<file path="src/rtl/sa_tile_sequencer.sv">
// sa_tile_sequencer: control sequencer for one HPE x VPE systolic-array tile.
// Clears accumulators, streams K operand beats, drives per-lane skew enables,
// waits out the array drain, then hands result rows out over valid/ready.
// Optional feature macro: SA_SEQ_PERF_CNT_EN adds o_perf_cyc (START-accept to DONE cycle count).
module sa_tile_sequencer #(
    parameter int unsigned WIDTH = 8,
    parameter int unsigned HPE   = 8,
    parameter int unsigned VPE   = 8,
    parameter int unsigned KW    = 16,
    parameter int unsigned AW    = 10
) (
    input  logic                                       i_clk,
    input  logic                                       i_rst,
    input  logic                                       i_start,
    input  logic [KW-1:0]                              i_k_len,
    input  logic [AW-1:0]                              i_base_addr,
    input  logic                                       i_abort,
    output logic                                       o_busy,
    output logic                                       o_rd_en,
    output logic [AW-1:0]                              o_rd_addr,
    output logic [HPE-1:0]                             o_lane_en,
    output logic                                       o_acc_clr,
    output logic                                       o_acc_en,
    output logic                                       o_out_valid,
    output logic [((VPE > 1) ? $clog2(VPE) : 1)-1:0]   o_out_row,
    input  logic                                       i_out_ready,
    output logic                                       o_done
`ifdef SA_SEQ_PERF_CNT_EN
    ,
    output logic [31:0]                                o_perf_cyc
`endif
);

    localparam int unsigned RW = (VPE > 1) ? $clog2(VPE) : 1;
    localparam int unsigned DW = $clog2(HPE + VPE);

    // Degenerate array shapes are rejected at elaboration.
    if (WIDTH == 0 || HPE == 0 || VPE == 0) begin : g_param_chk
        $error("sa_tile_sequencer: WIDTH, HPE and VPE must be >= 1");
    end

    typedef enum logic [2:0] {
        S_IDLE   = 3'd0,
        S_CLEAR  = 3'd1,
        S_FEED   = 3'd2,
        S_DRAIN  = 3'd3,
        S_OUTPUT = 3'd4,
        S_FIN    = 3'd5
    } state_t;

    state_t          r_state;
    state_t          w_state_nxt;
    logic [KW-1:0]   r_k_len;
    logic [AW-1:0]   r_base;
    logic [KW-1:0]   r_kcnt;
    logic [DW-1:0]   r_dcnt;
    logic            r_busy;
    logic            r_rd_en;
    logic [AW-1:0]   r_rd_addr;
    logic [HPE-1:0]  r_lane_en;
    logic            r_acc_clr;
    logic            r_acc_en;
    logic            r_out_valid;
    logic [RW-1:0]   r_out_row;
    logic            r_done;

    logic            w_accept;
    logic            w_abort;
    logic [KW-1:0]   w_kcnt_nxt;
    logic [DW-1:0]   w_dcnt_nxt;
    logic            w_busy_nxt;
    logic            w_rd_en_nxt;
    logic [AW-1:0]   w_rd_addr_nxt;
    logic [HPE-1:0]  w_lane_en_nxt;
    logic            w_acc_clr_nxt;
    logic            w_acc_en_nxt;
    logic            w_out_valid_nxt;
    logic [RW-1:0]   w_out_row_nxt;
    logic            w_done_nxt;

    assign w_accept = (r_state == S_IDLE) && i_start;
    assign w_abort  = (r_state != S_IDLE) && i_abort;

    // State register.
    always_ff @(posedge i_clk) begin
        if (i_rst) r_state <= S_IDLE;
        else       r_state <= w_state_nxt;
    end

    // Next-state logic; abort wins over every other transition.
    always_comb begin
        w_state_nxt = r_state;
        if (w_abort) begin
            w_state_nxt = S_IDLE;
        end else begin
            case (r_state)
                S_IDLE:   if (i_start) w_state_nxt = S_CLEAR;
                S_CLEAR:  w_state_nxt = (r_k_len == '0) ? S_DRAIN : S_FEED;
                S_FEED:   if (r_kcnt == r_k_len - KW'(1)) w_state_nxt = S_DRAIN;
                S_DRAIN:  if (r_dcnt == DW'(HPE + VPE - 1)) w_state_nxt = S_OUTPUT;
                S_OUTPUT: if (r_out_valid && i_out_ready && (r_out_row == RW'(VPE - 1)))
                              w_state_nxt = S_FIN;
                S_FIN:    w_state_nxt = S_IDLE;
                default:  w_state_nxt = S_IDLE;
            endcase
        end
    end

    // Output/counter next values, decoded from the upcoming state so every output is a flop.
    always_comb begin
        w_busy_nxt      = (w_state_nxt != S_IDLE);
        w_acc_clr_nxt   = (w_state_nxt == S_CLEAR);
        w_rd_en_nxt     = (w_state_nxt == S_FEED);
        w_acc_en_nxt    = (w_state_nxt == S_FEED) || (w_state_nxt == S_DRAIN);
        w_out_valid_nxt = (w_state_nxt == S_OUTPUT);
        w_done_nxt      = (w_state_nxt == S_FIN);
        w_rd_addr_nxt   = '0;
        w_out_row_nxt   = '0;
        w_kcnt_nxt      = '0;
        w_dcnt_nxt      = '0;
        w_lane_en_nxt   = w_abort ? '0 : HPE'({r_lane_en, r_rd_en});
        if (w_state_nxt == S_FEED) begin
            w_rd_addr_nxt = (r_state == S_FEED) ? r_rd_addr + AW'(1) : r_base;
            w_kcnt_nxt    = (r_state == S_FEED) ? r_kcnt + KW'(1) : '0;
        end
        if (w_state_nxt == S_DRAIN && r_state == S_DRAIN) begin
            w_dcnt_nxt = r_dcnt + DW'(1);
        end
        if (w_state_nxt == S_OUTPUT) begin
            w_out_row_nxt = (r_state == S_OUTPUT && i_out_ready) ? r_out_row + RW'(1) : r_out_row;
        end
    end

    // Output and counter registers; command fields captured on START accept.
    always_ff @(posedge i_clk) begin
        if (i_rst) begin
            r_k_len     <= '0;
            r_base      <= '0;
            r_kcnt      <= '0;
            r_dcnt      <= '0;
            r_busy      <= 1'b0;
            r_rd_en     <= 1'b0;
            r_rd_addr   <= '0;
            r_lane_en   <= '0;
            r_acc_clr   <= 1'b0;
            r_acc_en    <= 1'b0;
            r_out_valid <= 1'b0;
            r_out_row   <= '0;
            r_done      <= 1'b0;
        end else begin
            if (w_accept) begin
                r_k_len <= i_k_len;
                r_base  <= i_base_addr;
            end
            r_kcnt      <= w_kcnt_nxt;
            r_dcnt      <= w_dcnt_nxt;
            r_busy      <= w_busy_nxt;
            r_rd_en     <= w_rd_en_nxt;
            r_rd_addr   <= w_rd_addr_nxt;
            r_lane_en   <= w_lane_en_nxt;
            r_acc_clr   <= w_acc_clr_nxt;
            r_acc_en    <= w_acc_en_nxt;
            r_out_valid <= w_out_valid_nxt;
            r_out_row   <= w_out_row_nxt;
            r_done      <= w_done_nxt;
        end
    end

    assign o_busy      = r_busy;
    assign o_rd_en     = r_rd_en;
    assign o_rd_addr   = r_rd_addr;
    assign o_lane_en   = r_lane_en;
    assign o_acc_clr   = r_acc_clr;
    assign o_acc_en    = r_acc_en;
    assign o_out_valid = r_out_valid;
    assign o_out_row   = r_out_row;
    assign o_done      = r_done;

`ifdef SA_SEQ_PERF_CNT_EN
    logic [31:0] r_cyc;
    logic [31:0] r_perf;
    logic [31:0] w_cyc_inc;

    assign w_cyc_inc = (r_cyc == '1) ? r_cyc : r_cyc + 32'd1;

    // Tile cycle counter (saturating); result latched alongside the DONE pulse.
    always_ff @(posedge i_clk) begin
        if (i_rst) begin
            r_cyc  <= '0;
            r_perf <= '0;
        end else begin
            if (w_accept)              r_cyc <= 32'd1;
            else if (r_state != S_IDLE) r_cyc <= w_cyc_inc;
            if (w_state_nxt == S_FIN)  r_perf <= w_cyc_inc;
        end
    end

    assign o_perf_cyc = r_perf;
`endif

endmodule
</file>
<file path="config.mk">
export PLATFORM = asap7
export DESIGN_NAME = sa_tile_sequencer
export DESIGN_NICKNAME = d
export VERILOG_FILES = /design/src/rtl/sa_tile_sequencer.sv
export SDC_FILE = /design/constraint.sdc
export NUM_CORES = 1
export LEC_CHECK = 0
export BUFFER_PORTS_ARGS = -buffer_cell BUFx2_ASAP7_75t_R
export CAP_MARGIN = 20
export CORE_AREA = 1 1 13.2 13.4
export CORNER = BC
export DETAILED_ROUTE_END_ITERATION = 10
export DIE_AREA = 0 0 14.2 14.4
export MAX_ROUTING_LAYER = M5
export PLACE_DENSITY_LB_ADDON = 0.12
export SETUP_SLACK_MARGIN = 15.0
export SYNTH_ARGS = -nofsm -noshare
export SYNTH_HDL_FRONTEND = slang
export SYNTH_SLANG_ARGS = --single-unit
</file>
<file path="constraint.sdc">
# times in ps, capacitances in fF
create_clock -name i_clk -period 340 [get_ports i_clk]
set_input_delay 34 -clock i_clk [delete_from_list [all_inputs] [get_ports i_clk]]
set_output_delay 34 -clock i_clk [all_outputs]
set_load 1 [all_outputs]
</file>
Word-level counts from Yosys, hierarchy flattened
Cells that the tools add are included.
{"block": "totals", "wordCells": 59, "reg_bits": 76}
{"block": "classes", "n_reduce_logical": 16, "eq_ne": 12, "add_sub_neg": 5, "n_bitwise": 4, "muxes": 8}
{"op": "adder 16 x 1 -> 16 bit, second input constant", "count": 1}
{"op": "equality test 16 bit", "count": 1}
{"op": "logical NOT 16 bit", "count": 1}
{"op": "subtractor 16 x 1 -> 16 bit, second input constant", "count": 1}
{"op": "two-way mux 3 bit", "count": 5}
{"op": "case mux 3 bit (5 select lines)", "count": 1}
{"op": "equality test 3 x 2 -> 1 bit, second input constant", "count": 4}
{"op": "equality test 3 bit, second input constant", "count": 4}
{"op": "adder 10 x 1 -> 10 bit, second input constant", "count": 1}
{"op": "two-way mux 10 bit", "count": 1}
{"op": "OR reduction 2 bit", "count": 4}
{"op": "equality test 3 x 1 -> 1 bit, second input constant", "count": 2}
{"op": "logical AND 1 bit", "count": 6}
{"op": "nonzero test 3 bit", "count": 2}
{"op": "adder 4 x 1 -> 4 bit, second input constant", "count": 1}
{"op": "equality test 4 bit, second input constant", "count": 1}
{"op": "NOT 1 bit", "count": 4}
{"op": "adder 3 x 1 -> 3 bit, second input constant", "count": 1}
{"op": "logical NOT 3 bit", "count": 1}
{"op": "OR reduction 3 bit", "count": 1}
{"op": "logical OR 1 bit", "count": 1}
{"op": "two-way mux 1 bit", "count": 1}

Depth between registers and ports, before layout
Gate-level depths: netlist of run 1.
{"block": "logic_depth", "word_depth": 9, "mapped_depth": 10, "mapped_depth_nobuf": 7}

Worst setup path after synthesis of run 1
No wires, ideal clock.
{"block": "synth_path", "path_kind": "register to register", "startpoint": "register r_k_len[1]", "endpoint": "register r_kcnt[11]", "setup_slack_ps": 74.5, "t_arrival_ps": 250.1, "synth_period_minus_slack_ps": 265.5, "path_buffers": 2, "stages_incl_launch_ff": 10, "path_cell_list": "DFFHQNx1 AND5x2 AND4x2 XNOR2x1 AO221x1 OR5x1 AND3x1 BUFx6f BUFx12f AND4x2"}
{"block": "synth_between", "elab_chain_cells": 8, "elab_cells_between_ends": 10, "classes_between": "add/sub (1); eq/ne (2); mux (4); bitwise (1); reduce/logical (2)"}
{"element": "from (decl)", "line": "53", "text": "logic [KW-1:0] r_k_len;"}
{"element": "from (signal assigned)", "line": "152", "text": "r_k_len <= i_k_len;"}
{"element": "subtractor 16 x 1 -> 16 bit", "line": "99", "text": "S_FEED: if (r_kcnt == r_k_len - KW'(1)) w_state_nxt = S_DRAIN;"}
{"element": "equality test 16 bit", "line": "99"}
{"element": "two-way mux 3 bit", "line": "99"}
{"element": "case mux 3 bit (5 select lines) *", "line": "96", "text": "case (r_state)"}
{"element": "two-way mux 3 bit *", "line": "93", "text": "if (w_abort) begin"}
{"element": "equality test 3 x 2 -> 1 bit *", "line": "122", "text": "if (w_state_nxt == S_FEED) begin"}
{"element": "NOT 1 bit (no line) *"}
{"element": "OR reduction 3 bit (no line) *"}
{"element": "to (signal assigned)", "line": "155", "text": "r_kcnt <= w_kcnt_nxt;"}
{"element": "to (decl)", "line": "55", "text": "logic [KW-1:0] r_kcnt;"}
Mark *: on every way between the ends. The rest lies on a longest branch, timed or not.
A chain may end at the register's enable or synchronous reset.

Final worst setup path of run 1
{"block": "layout_path", "startpoint": "register r_k_len[0]", "endpoint": "register r_kcnt[11]"}
The elaborated chain is that of the path after synthesis.

==> impl_metrics.py, run 1 <==
metrics = {
    "clock_network": {
        "cts_buffer_depth": 2,
        "htreeDepth": 3,
        "ctsResizeCount": 0,
        "clk_pin_slew_ps": 19,
        "clkSinkCount": 75,
        "cts_setup_buffers": 0,
        "numCtsBuffers": 9,
        "cts_tree": "built",
        "clock_latency_ps": 48,
        "cts_hold_buf": 0,
        "clockRootBuffer": "BUFx4",
    },
    "drt": {
        "drt_iter0_drc": 93,
        "drt_pass1_iterations": 3,
        "viasPerCell": 6.49,
        "routed_wirelength_um": 1050,
        "drc": 0,
        "antenna_left": 0,
        "dr_total_vias": 3659,
        "wl_m2_um": 450,
        "routedWlPerCell_um": 1.87,
        "wl_m3_um": 505,
        "dr_wl_m4_um": 63,
    },
    "synth": {
        "synthCells": 418,
        "ys_seq_elements": 75,
        "synthSimpleGateAreaFrac_pct": 27.6,
        "avgSynthCellArea_sq_um": 0.132,
        "synth_compound_area_share_pct": 15.5,
        "synth_comb_area_leader": "simple AND/OR/NAND/NOR gates",
        "yosysWarnings": 1,
        "synth_cell_type_count": 35,
        "synth_nets": 449,
        "synth-xor-area-share_pct": 9.41,
        "ys_seq_area_share_pct": 39.5,
        "synth-adder-area-share_pct": 0,
        "syn_area_sq_um": 55.3,
    },
    "floorplanning": {
        "dieArea_sq_um": 204,
        "start_util_pct": 37.5,
        "core_area_sq_um": 148,
        "io_pins": 58,
        "die_h_um": 14.4,
        "placementRows": 45,
        "fp.dieW_um": 14.2,
    },
    "power": {
        "power_per_cell_area_nw_per_um2": 12200,
        "switchingPower_w": 0.000205,
        "p_sw_share_pct": 26.9,
        "pwr-share-seq_pct": 48.0,
        "p_leak_nw": 38.7,
        "p_clk_share_pct": 35.4,
        "combPwrFrac_pct": 16.6,
        "intPower_w": 0.000556,
        "irDropWorstVdd_mv": 2.67,
    },
    "global_routing": {
        "grt_pass1_wl_um": 1710,
        "grt_pass1_vias": 3629,
        "grt_use_total_pct": 8.60,
        "grt.overflow.total": 0,
        "grt_max_degree": 45,
    },
    "setup_path": {
        "cp_cell_sequence": "AND5x2, AND4x2, XNOR2x1, AO221x1, OR5x1, AND3x1, BUFx3, AND4x2",
        "cp.required_ps": 380,
        "start_kind": "flop",
        "cp.buffers_inverters": 1,
        "worst_path_dominant_cell_family": "simple AND/OR/NAND/NOR gates",
        "cp_slowest_cell": "DFFHQNx1",
        "cp.arrival_ps": 344,
        "worst_path_most_repeated_cell": "AND4x2",
        "cp_slowest_stage_delay_ps": 57,
        "worstSetupPathType": "flop to flop",
        "cp-end-kind": "flop",
        "critPathMaxFanout": 18,
    },
    "layout": {
        "mostFrequentLayoutCells": "DFFHQNx1, BUFx2, INVx1",
        "nets": 500,
        "syn2layout_area_growth_pct": 13.0,
        "n_antenna_cell": 0,
        "drive_gt1_share_pct": 37.1,
        "fin_cells": 564,
        "final_common_cell": "DFFHQNx1",
        "fillers": 802,
    },
    "sta": {
        "setup_tns_ps": 0,
        "slew_headroom_pct": 68.0,
        "max_freq_mhz": 3290,
        "drv_slew": 0,
        "finalHoldViolCount": 0,
        "fin_crit_sh_pct": 89.4,
        "tightest_slew_ps": 102,
        "fin_crit_ps": 304,
        "setup_viol": 0,
        "rsz0062_at_grt": "false",
        "skew_ps": 2.93,
    },
    "place": {
        "port_buffers": 57,
        "place_inst": 548,
        "gp_congestion": 0.575,
        "hpwl_um": 775,
    },
    "run": {
        "max_cap_viol_count": 0,
    },
    "min_path": {
        "hold_class": "input pin to flop",
    },
    "outcome": {
        "status": "finished clean",
    },
}
cell families after synthesis:
| family | Yosys count |
|---|---|
| AO/OA/AOI/OAI | 76 |
| XOR/XNOR | 32 |
| buffers and inverters | 73 |
| flip-flops | 75 |
| AND/OR/NAND/NOR | 162 |
cell usage after synthesis (all sizes together):
| cell type | number | area, sq um |
|---|---|---|
| DFFHQN | 75 | 21.9 |
| INV | 50 | 2.19 |
| NAND2 | 41 | 3.59 |
| AND3 | 32 | 2.81 |
| OA211 | 32 | 3.73 |
| BUF | 23 | 2.22 |
| NOR2 | 20 | 1.75 |
| XNOR2 | 19 | 3.11 |
| OR3 | 16 | 1.40 |
| AO21 | 15 | 1.31 |
| AND4 | 13 | 1.40 |
| XOR2 | 13 | 2.10 |
| OA21 | 11 | 1.12 |
| OAI21 | 10 | 1.17 |
| OR2 | 10 | 0.875 |
| AND2 | 9 | 0.787 |
| OR4 | 7 | 0.714 |
| OR5 | 7 | 0.816 |
| AND5 | 4 | 0.642 |
| AOI211 | 2 | 0.350 |
| AOI21 | 2 | 0.233 |
| NAND3 | 2 | 0.321 |
| AO211 | 1 | 0.233 |
| AO221 | 1 | 0.146 |
| AO32 | 1 | 0.117 |
| AOI22 | 1 | 0.146 |
| NOR3 | 1 | 0.160 |
layer usage:
layer / vias up / GRT usage [%] / part of all wire (%)
M7: - / - / 0
M6: 0 / - / 0
M5: 0 / 2.72 / 3.2
M4: 40 / 2.02 / 6.0
M3: 127 / 12.8 / 48
M2: 1971 / 14.8 / 43
M1: 1521 / - / -
flip-flops by register name, indices dropped and copies added (netlist names):
name         flops
r_k_len         16
o_done           1
o_out_row        3
o_out_valid      1
o_rd_en          1
o_lane_en        8
o_acc_clr        1
r_dcnt           4
r_kcnt          16
o_rd_addr       10
r_state          3
o_busy           1
r_base          10
power by group through the flow:
stage          clock network, W  registers [W]  logic, W
3_3_place_gp                  0       0.000378  0.000127
2_1_floorplan                 0       0.000372  0.000116
4_1_cts                0.000273       0.000366  0.000127
6_report               0.000269       0.000366  0.000126
5_1_grt                0.000283       0.000366  0.000133
3_5_place_dp                  0       0.000378  0.000126
area by class of cell:
cell class	count	area (sq um)	share of cell area (%)
Inverter	50	2.19	3.50
Clock buffer	13	1.78	2.85
Tap cell	90	2.62	4.20
Clock inverter	3	0.306	0.490
Sequential cell	75	21.9	35.0
Multi-Input combinational cell	270	29.0	46.5
Timing Repair Buffer	63	4.68	7.49
worst reg2reg max path: stages (launching register included):
cell,delay (ps)
DFFHQNx1,57
AND5x2,45
AND4x2,35
XNOR2x1,18
AO221x1,22
OR5x1,15
AND3x1,37
BUFx3,33
AND4x2,34
stage by stage:
step	worst slack [ps]	util (%)	power [W]	hold slack, ps	instance area [sq um]
6_report	35.9	42.3	0.000761	4.10	62.5
5_1_grt	26.8	42.3	0.000783	0.317	62.5
4_1_cts	39.0	42.3	0.000765	2.35	62.5
3_5_place_dp	37.3	40.9	0.000505	36.8	60.4
3_3_place_gp	39.7	40.9	0.000505	36.5	60.4
2_1_floorplan	74.5	-	0.000488	36.0	55.3
worst paths after layout:
path                                      from            to  slack (ps)  cells past startpoint
worst max-delay path                r_k_len[0]    r_kcnt[11]          36                      8
worst min-delay path            i_base_addr[8]     r_base[8]           4                      2
worst max register to register      r_k_len[0]    r_kcnt[11]          36                      8
worst min register to register    o_lane_en[3]  o_lane_en[4]          36                      1
No activity file was read; power rests on OpenSTA's default activity.
==> run 2: changes to the inputs <==
Settings changed: RECOVER_POWER set to 100.
==> run 2 against run 1 <==
Effect of this change:
- global-route usage did not move
- sequential power barely moved
- clock power barely moved
- maximum frequency fell by 3.6%
- non-clock buffer count did not move
- register-to-register slack got worse by 11 ps
- cell count did not move
- cell area fell by 0.35%
- critical path type unchanged
- highest routed layer unchanged
==> impl_metrics.py, run 2 (synthesis results as in run 1) <==
metrics = {
    "floorplanning": {
        "dieArea_sq_um": 204,
        "start_util_pct": 37.5,
        "core_area_sq_um": 148,
        "io_pins": 58,
        "fp.dieW_um": 14.2,
        "die_h_um": 14.4,
        "placementRows": 45,
    },
    "clock_network": {
        "numCtsBuffers": 9,
        "clockRootBuffer": "BUFx4",
        "cts_setup_buffers": 0,
        "clkSinkCount": 75,
        "cts_hold_buf": 0,
        "ctsResizeCount": 0,
        "clock_latency_ps": 48,
        "clk_pin_slew_ps": 19,
        "cts_buffer_depth": 2,
        "htreeDepth": 3,
        "cts_tree": "built",
    },
    "drt": {
        "antenna_left": 0,
        "dr_wl_m4_um": 61,
        "dr_total_vias": 3677,
        "wl_m3_um": 506,
        "drc": 0,
        "drt_pass1_iterations": 2,
        "routed_wirelength_um": 1050,
        "routedWlPerCell_um": 1.87,
        "viasPerCell": 6.52,
        "drt_iter0_drc": 78,
        "highest_layer": "M5",
        "wl_m2_um": 451,
    },
    "global_routing": {
        "grt.overflow.total": 0,
        "grt_pass1_vias": 3629,
        "grt_max_degree": 45,
        "grt_use_total_pct": 8.60,
        "grt_pass1_wl_um": 1710,
    },
    "place": {
        "place_inst": 548,
        "gp_congestion": 0.575,
        "port_buffers": 57,
        "placed_cell_area_sq_um": 60.4,
        "hpwl_um": 775,
    },
    "sta": {
        "skew_ps": 2.83,
        "setup_viol": 0,
        "finalHoldViolCount": 0,
        "fin_crit_ps": 315,
        "tightest_slew_ps": 146,
        "fin_crit_sh_pct": 92.8,
        "rsz0062_at_grt": "false",
        "slew_headroom_pct": 54.5,
        "drv_slew": 0,
        "hold_slack_ps": 4.36,
        "setup_tns_ps": 0,
        "max_freq_mhz": 3170,
    },
    "setup_path": {
        "cp.arrival_ps": 355,
        "timing.rr.start": "r_k_len[0]",
        "rrSetupSlack_ps": 25,
        "start_kind": "flop",
        "cp.required_ps": 380,
        "rr_endpoint": "r_kcnt[11]",
        "critPathMaxFanout": 18,
        "worstSetupPathType": "flop to flop",
        "cp-end-kind": "flop",
        "rr_worst_depth": 8,
    },
    "layout": {
        "ff_latch_area_sq_um": 21.9,
        "final_common_cell": "DFFHQNx1",
        "finalInstanceArea_sq_um": 62.3,
        "nets": 500,
        "syn2layout_area_growth_pct": 12.6,
        "drive_gt1_share_pct": 36.9,
        "multi_input_area_sq_um": 28.9,
        "top_regs": "r_k_len: 16 flops, r_kcnt: 16 flops",
        "fin_cells": 564,
        "fillers": 804,
        "n_antenna_cell": 0,
        "mostFrequentLayoutCells": "DFFHQNx1, BUFx2, INVx1",
    },
    "outcome": {
        "status": "finished clean",
    },
    "min_path": {
        "hold_path_end": "r_base[7]",
        "hold_start": "i_base_addr[7]",
        "hold_class": "input pin to flop",
        "min_path_cells": 2,
    },
    "power": {
        "switchingPower_w": 0.000204,
        "power_per_cell_area_nw_per_um2": 12200,
        "irDropWorstVdd_mv": 2.67,
        "combPwrFrac_pct": 16.6,
        "pwr-share-seq_pct": 48.0,
        "total_power_w": 0.000761,
        "intPower_w": 0.000556,
        "p_leak_nw": 38.5,
        "p_clk_share_pct": 35.4,
        "p_sw_share_pct": 26.9,
    },
    "run": {
        "max_cap_viol_count": 0,
    },
}
-- run 2: power by group through the flow --
| stage | clock network, W | registers (W) | logic (W) |
|---|---|---|---|
| after global routing | 0.000283 | 0.000366 | 0.000133 |
| after detailed placement | 0 | 0.000378 | 0.000126 |
| after CTS | 0.000273 | 0.000366 | 0.000127 |
| after floorplan | 0 | 0.000372 | 0.000116 |
| final | 0.000269 | 0.000365 | 0.000126 |
| after global placement | 0 | 0.000378 | 0.000127 |
-- run 2: area by class of cell --
cell class | count | area share, %
clock buffer | 13 | 2.86
clock inverter | 3 | 0.492
inverter | 50 | 3.51
multi-input combinational | 270 | 46.3
sequential | 75 | 35.1
tap | 90 | 4.22
timing repair buffer | 63 | 7.45
-- run 2: worst max-delay path, stage by stage (launching register included) --
cell and delay [ps]:
DFFHQNx1 56, AND5x1 56, AND4x2 37, XNOR2x1 18, AO221x1 22, OR5x1 15, AND3x1 37, BUFx3 31
AND4x2 29
-- run 2: worst max path at each step --
stage                from    endpoint  slack [ps]  cells past startpoint
2_1_floorplan  r_k_len[1]  r_kcnt[11]          75                      9
3_3_place_gp   r_k_len[0]  r_kcnt[11]          40                      8
3_5_place_dp   r_k_len[0]  r_kcnt[11]          37                      8
4_1_cts        r_k_len[0]  r_kcnt[11]          39                      8
5_1_grt        r_k_len[0]  r_kcnt[11]          13                      8
6_report       r_k_len[0]  r_kcnt[11]          25                      8
-- run 2: per-stage QoR --
stage	setup slack [ps]	util [%]
after floorplan	74.5	-
after global placement	39.7	40.9
after detailed placement	37.3	40.9
after CTS	39.0	42.3
after global routing	13.5	42.2
final	24.6	42.2
-- run 2: routing by layer --
metal | vias up | global-route usage [%]
M1 | 1521 | -
M2 | 1979 | 14.8
M3 | 137 | 12.8
M4 | 40 | 2.02
M5 | 0 | 2.72
M6 | 0 | -
M7 | - | -
==> run 3: changes to the inputs <==
Settings changed: CELL_PAD_IN_SITES_DETAIL_PLACEMENT set to 1, CELL_PAD_IN_SITES_GLOBAL_PLACEMENT set to 1.
==> run 3 against run 2 <==
Effect of this change:
- clock-buffer cell count up 1
- sequential share of layout area shrank 0.23 points
- cell area up 0.66%
- wire length is 2.5% higher
- utilization is 0.28 points higher
- first-iteration DRC count increased by 46%
- maximum frequency up 4.1%
- worst setup slack better by 12 ps
- highest routed layer unchanged
==> impl_metrics.py, run 3 (synthesis results as in run 1) <==
metrics = {
    "drt": {
        "drc": 0,
        "dr_wl_m4_um": 60,
        "routedWlPerCell_um": 1.91,
        "dr_total_vias": 3716,
        "drt_pass1_iterations": 3,
        "viasPerCell": 6.57,
        "wl_m2_um": 466,
        "wl_m3_um": 516,
        "routed_wirelength_um": 1080,
        "drt_iter0_drc": 114,
        "antenna_left": 0,
    },
    "min_path": {
        "hold_path_end": "r_base[4]",
        "min_path_cells": 2,
        "hold_class": "input pin to flop",
        "hold_start": "i_base_addr[4]",
    },
    "clock_network": {
        "htreeDepth": 3,
        "clk_pin_slew_ps": 19,
        "cts_setup_buffers": 0,
        "cts_hold_buf": 0,
        "clock_latency_ps": 48,
        "clockRootBuffer": "BUFx4",
        "cts_tree": "built",
        "numCtsBuffers": 9,
        "clkSinkCount": 75,
        "cts_buffer_depth": 2,
        "ctsResizeCount": 0,
    },
    "floorplanning": {
        "io_pins": 58,
        "core_area_sq_um": 148,
        "fp.dieW_um": 14.2,
        "start_util_pct": 37.5,
        "placementRows": 45,
        "dieArea_sq_um": 204,
        "die_h_um": 14.4,
    },
    "sta": {
        "slew_headroom_pct": 55.9,
        "rsz0062_at_grt": "false",
        "drv_slew": 0,
        "setup_viol": 0,
        "finalHoldViolCount": 0,
        "fin_crit_sh_pct": 89.1,
        "skew_ps": 3.10,
        "fin_crit_ps": 303,
        "max_freq_mhz": 3300,
        "setup_tns_ps": 0,
        "tightest_slew_ps": 141,
    },
    "layout": {
        "syn2layout_area_growth_pct": 13.3,
        "fillers": 942,
        "drive_gt1_share_pct": 37.0,
        "final_common_cell": "DFFHQNx1",
        "ff_latch_area_sq_um": 21.9,
        "multi_input_area_sq_um": 28.8,
        "n_antenna_cell": 0,
        "mostFrequentLayoutCells": "DFFHQNx1, BUFx2, INVx1",
        "fin_util_pct": 42.4,
        "nets": 502,
        "top_regs": "r_k_len: 16 flops, r_kcnt: 16 flops",
    },
    "run": {
        "max_cap_viol_count": 0,
    },
    "setup_path": {
        "cp_slowest_cell": "AND5x1",
        "worstSetupPathType": "flop to flop",
        "critPathMaxFanout": 15,
        "cp.required_ps": 380,
        "timing.rr.start": "r_k_len[0]",
        "rr_worst_depth": 8,
        "start_kind": "flop",
        "cp_slowest_stage_delay_ps": 56,
        "cp.arrival_ps": 343,
        "rrSetupSlack_ps": 37,
        "rr_endpoint": "r_kcnt[14]",
        "cp-end-kind": "flop",
        "cp_cell_sequence": "AND5x1, AND4x1, XNOR2x1, AO221x1, OR5x1, AND3x1, BUFx3, AND4x2",
    },
    "global_routing": {
        "grt_use_total_pct": 8.73,
        "grt_max_degree": 45,
        "grt_pass1_wl_um": 1730,
        "grt_pass1_vias": 3688,
        "grt.overflow.total": 0,
    },
    "power": {
        "irDropWorstVdd_mv": 2.99,
        "power_per_cell_area_nw_per_um2": 12500,
        "total_power_w": 0.000786,
        "p_leak_nw": 38.8,
    },
    "outcome": {
        "status": "finished clean",
    },
    "place": {
        "port_buffers": 57,
        "hpwl_um": 804,
        "gp_congestion": 0.616,
    },
}
==> run 3: layout make-up <==
class	instances	share of cell area (%)
Timing Repair Buffer	65	7.63
Clock buffer	14	3.42
Clock inverter	2	0.349
Inverter	50	3.49
Multi-Input combinational cell	270	46.0
Tap cell	90	4.19
Sequential cell	75	34.9
==> run 3: worst max-delay path by stage <==
stage	end	startpoint
6_report	r_kcnt[14]	r_k_len[0]
5_1_grt	r_kcnt[3]	r_k_len[0]
4_1_cts	r_kcnt[12]	r_k_len[0]
3_5_place_dp	r_kcnt[14]	r_k_len[0]
3_3_place_gp	r_kcnt[14]	r_k_len[0]
2_1_floorplan	r_kcnt[11]	r_k_len[1]
==> run 3: worst max-delay path, delay by kind of cell, from the launching register on <==
kind | cells | cell delay (ps)
simple gates | 5 | 167
compound gates | 1 | 22
buf+inv | 1 | 28
flops | 1 | 55
xor+xnor | 1 | 19
==> run 3: per-stage QoR <==
stage / worst slack (ps) / hold WS, ps / instance area, sq um / cells
2_1_floorplan: 74.5 / 36.0 / 55.3 / 418
3_3_place_gp: 50.3 / 36.6 / 60.3 / 547
3_5_place_dp: 46.3 / 36.9 / 60.3 / 547
4_1_cts: 48.6 / 2.05 / 62.7 / 563
5_1_grt: 24.0 / 0.0857 / 62.7 / 566
6_report: 37.0 / 4.12 / 62.7 / 566
==> run 3: where the power goes <==
part | total (W) | switching, W | internal, W
Clock | 0.000294 | 0.000127 | 0.000167
Combinational | 0.000127 | 0.0000579 | 0.0000688
Sequential | 0.000365 | 0.0000175 | 0.000348
Total | 0.000786 | 0.000202 | 0.000584
==> run 3: routing by layer <==
metal / track usage [%] / part of all wire [%]
M7: - / 0
M4: 2.75 / 5.6
M2: 14.8 / 43
M3: 13.1 / 48
M6: - / 0
M5: 2.24 / 3.3
